--- src/rtl/graphic_pkg.sv ---
// rtl/graphic_pkg.sv - screen geometry, coordinate widths and game state encoding
package graphic_pkg;
  localparam int SCREEN_WIDTH  = 800;
  localparam int SCREEN_HEIGHT = 600;
  localparam int BALL_RADIUS   = 20;
  localparam int X_W           = $clog2(SCREEN_WIDTH);
  localparam int Y_W           = $clog2(SCREEN_HEIGHT);
  // Horizontal counter also spans the blanking interval, hence one bit wider.
  localparam int H_W           = 11;
  localparam int CALC_W        = 12;

  typedef enum logic [1:0] {
    ST_IDLE = 2'd0,
    ST_PLAY = 2'd1,
    ST_FAIL = 2'd2
  } game_state_t;

  function automatic logic signed [CALC_W-1:0] clamp_coord(
    input logic signed [CALC_W-1:0] val,
    input logic signed [CALC_W-1:0] lo,
    input logic signed [CALC_W-1:0] hi
  );
    if (val < lo) return lo;
    if (val > hi) return hi;
    return val;
  endfunction
endpackage

--- src/rtl/frame_tick_gen.sv ---
// rtl/frame_tick_gen.sv - one-cycle pulse when scan-out first reaches the line below the visible area
module frame_tick_gen
  import graphic_pkg::*;
(
  input  logic           i_clk,
  input  logic           i_rst_n,
  input  logic [H_W-1:0] i_h_coord,
  input  logic [Y_W-1:0] i_v_coord,
  output logic           o_frame_tick
);
  logic cond;
  logic cond_q;

  assign cond = (i_v_coord == Y_W'(SCREEN_HEIGHT)) && (i_h_coord == '0);

  always_ff @(posedge i_clk or negedge i_rst_n) begin
    if (!i_rst_n) begin
      cond_q       <= 1'b0;
      o_frame_tick <= 1'b0;
    end else begin
      cond_q       <= cond;
      o_frame_tick <= cond & ~cond_q;
    end
  end
endmodule

--- src/rtl/ball_motion_ctrl.sv ---
// rtl/ball_motion_ctrl.sv - per-frame ball movement, clamping, centre safety sampling and game FSM
module ball_motion_ctrl
  import graphic_pkg::*;
#(
  parameter int STEP    = 4,
  parameter int START_X = 400,
  parameter int START_Y = 300
) (
  input  logic           i_clk,
  input  logic           i_rst_n,
  input  logic           i_btn_up,
  input  logic           i_btn_down,
  input  logic           i_btn_left,
  input  logic           i_btn_right,
  input  logic           i_start,
  input  logic           i_disp_enbl,
  input  logic [H_W-1:0] i_h_coord,
  input  logic [Y_W-1:0] i_v_coord,
  input  logic           i_is_safe,
  output logic [X_W-1:0] o_ball_x,
  output logic [Y_W-1:0] o_ball_y,
  output logic [1:0]     o_state,
  output logic           o_frame_tick
);
  localparam logic [X_W-1:0] START_XV = X_W'(START_X);
  localparam logic [Y_W-1:0] START_YV = Y_W'(START_Y);
  localparam logic signed [CALC_W-1:0] STEP_S = CALC_W'(STEP);
  localparam logic signed [CALC_W-1:0] MIN_S  = CALC_W'(BALL_RADIUS);
  localparam logic signed [CALC_W-1:0] MAX_X  = CALC_W'(SCREEN_WIDTH - 1 - BALL_RADIUS);
  localparam logic signed [CALC_W-1:0] MAX_Y  = CALC_W'(SCREEN_HEIGHT - 1 - BALL_RADIUS);

  logic [1:0] state_q;
  logic       centre_seen;
  logic       centre_safe;
  logic       start_prev;
  logic       start_rise;
  logic       centre_hit;

  logic signed [CALC_W-1:0] dx, dy;
  logic signed [CALC_W-1:0] nx, ny;
  logic [X_W-1:0]           next_x;
  logic [Y_W-1:0]           next_y;

  frame_tick_gen u_frame_tick_gen (
    .i_clk       (i_clk),
    .i_rst_n     (i_rst_n),
    .i_h_coord   (i_h_coord),
    .i_v_coord   (i_v_coord),
    .o_frame_tick(o_frame_tick)
  );

  assign start_rise = i_start & ~start_prev;
  assign centre_hit = i_disp_enbl && (i_h_coord == H_W'(o_ball_x)) && (i_v_coord == o_ball_y);

  // Opposite buttons cancel; the sum is formed wide and signed so the clamp sees true underflow.
  always_comb begin
    dx = '0;
    dy = '0;
    if (i_btn_right && !i_btn_left) dx = STEP_S;
    else if (i_btn_left && !i_btn_right) dx = -STEP_S;
    if (i_btn_down && !i_btn_up) dy = STEP_S;
    else if (i_btn_up && !i_btn_down) dy = -STEP_S;
    nx     = clamp_coord(signed'(CALC_W'(o_ball_x)) + dx, MIN_S, MAX_X);
    ny     = clamp_coord(signed'(CALC_W'(o_ball_y)) + dy, MIN_S, MAX_Y);
    next_x = X_W'(nx);
    next_y = Y_W'(ny);
  end

  always_ff @(posedge i_clk or negedge i_rst_n) begin
    if (!i_rst_n) begin
      state_q     <= ST_IDLE;
      o_ball_x    <= START_XV;
      o_ball_y    <= START_YV;
      centre_seen <= 1'b0;
      centre_safe <= 1'b0;
      start_prev  <= 1'b0;
    end else begin
      start_prev <= i_start;

      if (o_frame_tick) begin
        centre_seen <= 1'b0;
        centre_safe <= 1'b0;
      end else if (centre_hit) begin
        centre_seen <= 1'b1;
        centre_safe <= i_is_safe;
      end

      // Entering PLAY overrides the sampler so the first frame is a grace frame.
      case (state_q)
        ST_IDLE: begin
          o_ball_x <= START_XV;
          o_ball_y <= START_YV;
          if (start_rise) begin
            state_q     <= ST_PLAY;
            centre_seen <= 1'b0;
          end
        end
        ST_PLAY: begin
          if (o_frame_tick) begin
            if (centre_seen && !centre_safe) begin
              state_q <= ST_FAIL;
            end else begin
              o_ball_x <= next_x;
              o_ball_y <= next_y;
            end
          end
        end
        ST_FAIL: begin
          if (start_rise) begin
            state_q     <= ST_PLAY;
            o_ball_x    <= START_XV;
            o_ball_y    <= START_YV;
            centre_seen <= 1'b0;
          end
        end
        default: state_q <= ST_IDLE;
      endcase
    end
  end

  assign o_state = state_q;
endmodule
--- config.mk ---
export PLATFORM = ihp-sg13g2
export DESIGN_NAME = ball_motion_ctrl
export DESIGN_NICKNAME = d
export VERILOG_FILES = /design/src/rtl/graphic_pkg.sv /design/src/rtl/frame_tick_gen.sv /design/src/rtl/ball_motion_ctrl.sv
export SDC_FILE = /design/constraint.sdc
export NUM_CORES = 1
export LEC_CHECK = 0
export BUFFER_PORTS_ARGS = -buffer_cell sg13g2_buf_2
export CAP_MARGIN = 20
export CELL_PAD_IN_SITES_DETAIL_PLACEMENT = 1
export CELL_PAD_IN_SITES_GLOBAL_PLACEMENT = 1
export CORE_AREA = 20 20 126 129
export DETAILED_ROUTE_END_ITERATION = 8
export DIE_AREA = 0 0 146 149
export PLACE_DENSITY_LB_ADDON = 0.1
export SLEW_MARGIN = 20
export SYNTH_ARGS = -nofsm -noshare
export SYNTH_HDL_FRONTEND = slang
export SYNTH_SLANG_ARGS = --single-unit
--- constraint.sdc ---
create_clock -name i_clk -period 1.3 [get_ports i_clk]
set_input_delay 0.065 -clock i_clk [delete_from_list [all_inputs] [get_ports i_clk]]
set_output_delay 0.065 -clock i_clk [all_outputs]
set_load 0.01 [all_outputs]
After elaboration in Yosys (flattened, before gate mapping)
Cells that the tools add are included.
{"block": "op_classes", "n_addsub": 2, "multipliers": 0, "n_div": 0, "magnitude_cmp": 4, "n_eq_ne": 10, "shift": 0, "n_mux": 36, "n_bitwise": 4, "reduce_logical": 20}
{"cell": "$mux 10", "count": 14}
{"cell": "$pmux 10 s3", "count": 2}
{"cell": "$mux 12", "count": 4}
{"cell": "$add 11x12->12", "count": 2}
{"cell": "$gt 12x11->1 const B", "count": 2}
{"cell": "$lt 12x6->1 const B", "count": 2}
{"cell": "$mux 1", "count": 12}
{"cell": "$eq 11x10->1", "count": 1}
{"cell": "$logic_not 11->1", "count": 1}
{"cell": "$eq 10x10->1", "count": 1}
{"cell": "$eq 10x10->1 const B", "count": 1}
{"cell": "$logic_and 1x1->1", "count": 8}
{"cell": "$mux 2", "count": 3}
{"cell": "$ne 2x2->1 const B", "count": 3}
{"cell": "$logic_not 1->1", "count": 5}
{"cell": "$ne 2x1->1 const B", "count": 2}
{"cell": "$pmux 2 s2", "count": 1}
{"cell": "$reduce_and 4->1", "count": 1}
{"cell": "$reduce_and 3->1", "count": 1}
{"cell": "$reduce_bool 3->1", "count": 1}
{"cell": "$and 1x1->1", "count": 2}
{"cell": "$eq 2x1->1 const B", "count": 1}
{"cell": "$eq 2x2->1 const B", "count": 1}
{"cell": "$logic_not 2->1", "count": 1}
{"cell": "other kinds (3)", "count": 4}
{"block": "totals", "ff_bits": 27, "latchBits": 0, "ram_bits": 0, "mem_bits_ro": 0, "input_bits": 30, "output_inout_bits": 23, "word_cells": 84, "memories": 0}

Logic depth before layout (Yosys ltp)
Gate-level depths: netlist of run 1.
{"block": "depth", "word_depth": 13, "mapped_depth": 10, "depth_no_buf": 8}

Cells and area by module
From an unflattened synthesis of run 1, not the netlist that was laid out.
{"block": "hier_totals", "cells_unflattened": 336, "hier_area_um2": 4330.7}
{"mod": "ball_motion_ctrl", "instances": 1, "cells_each": 321, "area_each_um2": 4098.5, "seq_area_each_um2": 1126.7}
{"mod": "frame_tick_gen", "instances": 1, "cells_each": 15, "area_each_um2": 232.2, "seq_area_each_um2": 98.0}

Worst setup path before layout of run 1
OpenSTA, ideal clock, no wires.
{"block": "synth_path", "path_kind": "reg-to-reg", "start": "reg o_ball_y[4]", "end": "reg o_ball_y[0]", "setup_ps": 127, "t_arrival_ps": 1398, "t_required_ps": 1173, "path_slack_ps": -225, "path_stages_with_launch": 11, "n_path_buf": 2, "period_less_slack_ps": 1525, "cell_sequence": "dfrbpq_1 buf_16 nand3b_1 buf_2 nor4_2 nand3b_1 a221oi_1 nor2b_1 nor3_2 a21oi_1 o21ai_1"}
{"block": "synth_via", "elab_chain_len": 9, "elab_cells_between_ends": 12, "cone_classes": "add/sub: 1; order compare: 2; mux: 9"}
{"item": "start, declared", "line": "ball_motion_ctrl.sv:21", "text": "output logic [Y_W-1:0] o_ball_y,"}
{"item": "start signal, assigned", "line": "ball_motion_ctrl.sv:104", "text": "o_ball_y <= next_y;"}
{"item": "$add 11x12->12 (*)", "line": "ball_motion_ctrl.sv:64", "text": "ny = clamp_coord(signed'(CALC_W'(o_ball_y)) + dy, MIN_S, MAX_Y);"}
{"item": "$gt 12x11->1", "line": "graphic_pkg.sv:24", "text": "if (val > hi) return hi;"}
{"item": "$mux 1 (2 in a row)", "line": "graphic_pkg.sv:24"}
{"item": "$mux 10", "line": "graphic_pkg.sv:25", "text": "return val;"}
{"item": "$mux 10 (*)", "line": "graphic_pkg.sv:24"}
{"item": "$mux 10 (*)", "line": "ball_motion_ctrl.sv:100", "text": "if (centre_seen && !centre_safe) begin"}
{"item": "$mux 10 (*)", "line": "ball_motion_ctrl.sv:99", "text": "if (o_frame_tick) begin"}
{"item": "$pmux 10 s3 (*)", "line": "ball_motion_ctrl.sv:89", "text": "case (state_q)"}
Every way passes the cells marked *; elsewhere a longest branch is shown, timed or not. The select of a mux whose other input is x is not followed.
A chain may end at the register's enable or synchronous reset.

Worst setup path after layout of run 1
{"block": "layout_path", "start": "reg o_ball_y[4]", "end": "reg o_ball_y[4]"}
The elaborated chain is that of the path after synthesis.

==> results.yml, run 1 <==
outcome:
  outcome: "complete, but fails checks"
  violations: "setup timing"
detailed_routing:
  drtPass1Iterations: 4
  wl_um: 13300
  ant_nets: 0
  wl_per_cell_um: 26.2
  vias: 2979
  drc: 0
  initialDrtViolationCount: 107
  viasPerCell: 5.88
synth:
  ys.flop_type: "dfrbpq_1"
  syn_inst: 329
  yosysTopAreaCell: "dfrbpq_1"
  ys_seq_area_share_pct: 28.9
  syn-cell-area_um2: 4230
  synth.distinct_cells: 32
  ys_ff_latch: 25
  syn_nets: 359
  synthTopCellsByCount: "40 x o21ai_1, 28 x nor2_1, 25 x dfrbpq_1"
  yosysMostFrequentCell: "o21ai_1"
  yosysWarnings: 1
  syn-mean-instance-area_um2: 12.9
  yosysTopAreaCellShare_pct: 28.9
  synthTopCellsByArea: "dfrbpq_1 29%, o21ai_1 8.6%, nor2_1 4.8%"
grt:
  grt_max_degree: 9
  grt_use_total_pct: 8.15
  grt_pass1_vias: 3137
  grt_pass1_wl_um: 20100
  grt_antenna_before_repair: 0
  grt-ovfl-total: 0
cells_and_area:
  nNetsFinal: 536
  area_growth_pct: 41.0
  drive_gt1_share_pct: 26.2
  insertedDiodeCount: 0
  stdcell_area_um2: 5970
  fillers: 847
  ff_latch_area_um2: 1240
  multi_input_area_um2: 2880
  stdcell_count: 507
floorplan:
  die-area_um2: 21800
  die_h_um: 149
  boundaryPins: 53
  start_util_pct: 37.9
  rows: 28
  die_w_um: 146
  taps: 0
  core-area_um2: 11200
timing:
  hold-worst-slack_ns: 0.0466
  skew_ns: 0.00954
  drv_slew: 0
  timing.fmax_mhz: 624
  maxSlewHeadroom_pct: 90.7
  finalWorstSetupSlack_ns: -0.302
  setup_viol: 16
  period_needed_ns: 1.60
  rsz0062_at_grt: "true"
  fin_crit_sh_pct: 123
  hold_viol_final: 0
  tightest_slew_ns: 0.233
  drv_fanout: 0
clocking:
  root_buffer: "buf_4"
  cts.sinks: 25
  clk_latency_ns: 0.20
  cts_htree_levels: 2
  path_clk_slew_ns: 0.05
  cts_tree: "built"
  tritoncts.num_buffers: 5
  clk_path_buf_depth: 2
pwr:
  p_per_area_nw_per_um2: 275
  leakage_nw: 303
  ir_drop_mv: 2.74
critical_path:
  worstSetupPathType: "reg -> reg"
  crit_path_start: "o_ball_y[4]"
  critPathLaunchType: "flip-flop"
  reg2reg_slack_ns: -0.30
  reg2reg_from: "o_ball_y[4]"
  arrival_ns: 1.67
  worst-path-max-fanout: 4
  required_ns: 1.37
  reg2reg_depth: 10
  r2r-end: "o_ball_y[4]"
  setup.worst_path.end_class: "flip-flop"
run:
  maxCapViolCount: 0
placement:
  gp_congestion: 0.527
  dp_slack_ns: -0.271
  portBuffers: 52
  dp_hpwl_um: 10600
  dp_cells: 470
  placed_cell_area_um2: 5430
hold_path:
  hold_path_end: "centre_safe"
  holdPathStages: 3
  min-delay-path-class: "in -> reg"
  hold_start: "i_is_safe"
-- power breakdown --
part	switching [mW]	internal [mW]
logic	0.138	0.111
registers	0.00336	1.05
clock network	0.195	0.150
-- cell usage in the layout (no fill, tap or decap), types with 2 or more instances in the layout --
cell type / instances
and2_1: 4
a21oi_2: 5
xnor2_1: 13
xor2_1: 8
a22oi_1: 9
nand4_1: 7
nor2_1: 26
nor4_2: 10
nor2_2: 2
buf_4: 12
nor3_1: 7
nor2b_1: 8
nand2b_1: 19
buf_2: 76
inv_1: 22
buf_1: 101
nand2_1: 19
and3_1: 2
nand3b_1: 8
dfrbpq_1: 19
a21o_1: 4
a221oi_1: 6
or2_1: 10
nor3_2: 13
or3_1: 3
mux2_1: 4
a21oi_1: 17
nor4_1: 9
buf_8: 5
dfrbpq_2: 6
nand3_1: 7
o21ai_1: 40
-- area by class of cell --
| class | instances | share of cell area (%) |
|---|---|---|
| repair buffers | 190 | 27.8 |
| clock buffers | 5 | 1.22 |
| clock inverters | 3 | 0.274 |
| inverters | 19 | 1.73 |
| flip-flops and latches | 25 | 20.7 |
| multi-input cells | 265 | 48.3 |
-- worst max path at each step --
stage	cells past startpoint	to
2_1_floorplan	9	o_ball_y[2]
3_3_place_gp	9	o_ball_y[0]
3_5_place_dp	9	o_ball_y[0]
4_1_cts	8	o_ball_y[5]
5_1_grt	10	o_ball_y[0]
6_report	10	o_ball_y[4]
-- through the flow --
step           util [%]  setup TNS (ns)  power [mW]
6_report           53.4           -2.84        1.64
4_1_cts            51.9           -2.18        1.65
3_3_place_gp       48.5           -2.38        1.30
2_1_floorplan         -           -1.32        1.17
3_5_place_dp       48.5           -2.74        1.30
5_1_grt            53.4           -4.66        1.71
-- critical path, stage by stage, from the launching register on --
cell	delay (ns)
dfrbpq_2	0.21
nand3b_1	0.14
buf_1	0.12
nor4_2	0.18
nand3b_1	0.13
a221oi_1	0.25
buf_1	0.12
nand2b_1	0.09
buf_1	0.08
a21oi_1	0.06
o21ai_1	0.10
-- state kept, by name (all words and copies together) (netlist names) --
signal / flops
centre_safe: 1
centre_seen: 1
o_ball_x: 9
o_ball_y: 9
o_state: 2
start_prev: 1
u_frame_tick_gen.cond_q: 1
u_frame_tick_gen.o_frame_tick: 1
-- routing by layer --
metal | GRT usage (%) | wire length [um]
Metal5 | 0 | 0
Metal4 | 0.131 | 244
Metal3 | 13.2 | 6070
Metal2 | 20.3 | 6990
-- cell families after synthesis --
group           Yosys count  synth area share [%]
buf+inv                  39                  7.08
simple gates            159                  36.1
mux                       4                  1.72
flops                    25                  28.9
compound gates           81                  19.0
xor+xnor                 21                  7.20
-- what timing repair did --
action                                  CTS  global route
hold buffers                              1             0
gates resized for setup                  24            20
endpoints found under the setup margin   17            19
setup buffers                            18            17
endpoints found under the hold margin     1             0
pin swaps                                32            30
Power figures use the tool's default switching activity.
==> run 2, diff against run 1 <==
- ABC_AREA: not set -> 1
- CORE_AREA: 20 20 126 129 -> 20 20 124 127
- DIE_AREA: 0 0 146 149 -> 0 0 144 147
==> run 2 against run 1 <==
  * The run still ends with setup timing unresolved
  * Die area fell by 2.7%
  * Largest cell class unchanged
  * Non-clock buffer count fell by 9
  * Total power rose by 64%
  * Clock-buffer cell count did not move
==> results.yml, run 2 <==
timing:
  maxSlewHeadroom_pct: 90.3
  rsz0062_at_grt: "true"
  drv_fanout: 0
  finalWorstSetupSlack_ns: -0.438
  finalSetupTns_ns: -5.54
  period_needed_ns: 1.74
  setup_viol: 18
  tightest_slew_ns: 0.242
  drv_slew: 0
  skew_ns: 0.00586
  timing.fmax_mhz: 575
  hold_viol_final: 0
  fin_crit_sh_pct: 134
synth:
  synthTopCellsByArea: "dfrbpq_1 31%, nand2_1 12%, xnor2_1 8.4%"
  ys_ff_latch: 25
  syn_nets: 369
  syn-mean-instance-area_um2: 11.8
  ys_seq_area_share_pct: 30.7
  yosysTopAreaCellShare_pct: 30.7
  ys.flop_type: "dfrbpq_1"
  yosysTopAreaCell: "dfrbpq_1"
  synth.distinct_cells: 28
  yosysWarnings: 1
  yosysMostFrequentCell: "nand2_1"
  syn-cell-area_um2: 3990
  syn_inst: 339
  synthTopCellsByCount: "68 x nand2_1, 51 x inv_1, 33 x o21ai_1"
critical_path:
  worstSetupPathType: "reg -> reg"
  max_stage_delay_ns: 0.21
  setup.worst_path.end_class: "flip-flop"
  required_ns: 1.36
  worstPathCellList: "nor3_2 -> buf_2 -> inv_2 -> nand4_1 -> buf_1 -> nand4_1 -> buf_1 -> nand3_1 -> nand2_2 -> nor2b_1 -> nand2_2 -> nor2_2 -> buf_1 -> nand2b_2 -> a21oi_2 -> o21ai_1"
  worst-path-max-fanout: 3
  arrival_ns: 1.80
  critPathLaunchType: "flip-flop"
  slowest_stage: "dfrbpq_2"
  crit_top_cell: "buf_1"
grt:
  grt_pass1_wl_um: 18700
  grt_pass1_vias: 2905
  grt_antenna_before_repair: 0
  grt-ovfl-total: 0
  grt_use_total_pct: 7.72
  grt_max_degree: 9
cells_and_area:
  layout_commonest_cell: "buf_1"
  final_cell_mix: "116 x buf_1, 63 x buf_2, 55 x nand2_1"
  stdcell_area_um2: 5600
  fillers: 872
  insertedDiodeCount: 0
  area_growth_pct: 40.2
  drive_gt1_share_pct: 24.9
  nNetsFinal: 552
pwr:
  totalPowerFinal_mw: 2.69
  p_per_area_nw_per_um2: 481
  p_seq_share_pct: 45.1
  p_comb_share_pct: 43.1
  leakage_nw: 273
  p_int_mw: 1.81
  ir_drop_mv: 5.33
  power_frac_clock_pct: 11.9
  swShare_pct: 32.6
  p_sw_mw: 0.879
placement:
  portBuffers: 52
  dp_hpwl_um: 9950
  dp_slack_ns: -0.407
  gp_congestion: 0.506
  placed_cell_area_um2: 5180
floorplan:
  core-area_um2: 10600
  die_w_um: 144
  boundaryPins: 53
  rows: 27
  taps: 0
  die-area_um2: 21200
  die_h_um: 147
  start_util_pct: 37.7
clocking:
  cts_tree: "built"
  clk_latency_ns: 0.20
  tritoncts.num_buffers: 5
  cts.sinks: 25
  cts_htree_levels: 2
  root_buffer: "buf_4"
  clk_path_buf_depth: 2
  path_clk_slew_ns: 0.05
detailed_routing:
  initialDrtViolationCount: 114
  viasPerCell: 5.29
  ant_nets: 0
  wl_per_cell_um: 22.8
  wl_um: 11900
  wl_metal2_um: 6980
  wl_metal3_um: 4660
  routed.top_layer: "Metal4"
  drc: 0
  vias: 2765
  drtPass1Iterations: 4
  metal4WireLength_um: 276
run:
  maxCapViolCount: 0
outcome:
  outcome: "complete, but fails checks"
  violations: "setup timing"
hold_path:
  min-delay-path-class: "in -> reg"
==> run 2: cell count changes after synthesis, sizes merged, moves of 5 or more <==
cell	before	now
nor4	19	2
and2	5	0
a21oi	22	16
nand2	20	78
a22oi	9	2
nand3	7	27
nor3	20	5
buf	20	5
nand3b	8	1
or2	11	0
inv	19	56
o21ai	40	33
nand2b	19	7
xnor2	13	23
==> run 2: path summary, 6_finish.rpt <==
| path | startpoint | endpoint | slack, ns | cells past startpoint |
|---|---|---|---|---|
| max in group asynchronous | i_rst_n | o_ball_y[6] | 0.88 | 2 |
| worst min-delay path | i_is_safe | centre_safe | 0.05 | 3 |
| worst min register to register | u_frame_tick_gen.cond_q | u_frame_tick_gen.o_frame_tick | 0.25 | 1 |
| worst max-delay path | o_ball_y[3] | o_ball_y[2] | -0.44 | 16 |
| min in group asynchronous | i_rst_n | start_prev | 0.11 | 1 |
| worst max register to register | o_ball_y[3] | o_ball_y[2] | -0.44 | 16 |
==> run 2: worst max-delay path, delay by kind of cell, from the launching register on <==
kind / cells / cell delay (ns)
AND/OR/NAND/NOR: 9 / 0.79
flip-flops: 1 / 0.21
AO/OA/AOI/OAI: 2 / 0.19
buffers and inverters: 5 / 0.43
==> run 2: power groups by stage <==
stage	combinational (mW)	clock (mW)	sequential [mW]
2_1_floorplan	0.550	0	1.24
3_3_place_gp	1.02	0	1.22
3_5_place_dp	1.04	0	1.22
4_1_cts	1.12	0.330	1.21
5_1_grt	1.29	0.356	1.22
6_report	1.16	0.320	1.21
==> run 2: area by class of cell <==
cell class	count	area [um2]	share of cell area, %
Multi-Input combinational cell	253	2500	44.6
Timing Repair Buffer	181	1450	26.0
Sequential cell	25	1240	22.1
Inverter	56	323	5.77
Clock buffer	5	72.6	1.30
Clock inverter	3	16.3	0.292
==> run 2: metal layers <==
layer | vias up | GRT usage [%]
Metal1 | 1482 | -
Metal2 | 1240 | 21.5
Metal3 | 43 | 10.9
Metal4 | 0 | 0
Metal5 | - | 0
==> run 2: repair_timing <==
item / in CTS / in global routing
hold buffers: 1 / 0
pin swaps: 20 / 18
resized for setup: 14 / 18
setup buffers: 26 / 7
endpoints found under the hold margin: 1 / 0
endpoints found under the setup margin: 18 / 19
==> run 2: cell families after synthesis <==
kind of cell / Yosys count / share of synthesized area (%)
AO/OA/AOI/OAI: 57 / 14.0
XOR/XNOR: 29 / 10.5
buffers and inverters: 61 / 9.36
flip-flops: 25 / 30.7
AND/OR/NAND/NOR: 167 / 35.4
==> run 2: stage by stage <==
step	hold slack (ns)	utilization (%)	std cells
5_1_grt	0.0371	52.9	523
3_3_place_gp	0.162	49.0	486
6_report	0.0501	52.9	523
4_1_cts	0.0405	52.1	519
3_5_place_dp	0.169	49.0	486
2_1_floorplan	0.0972	-	339
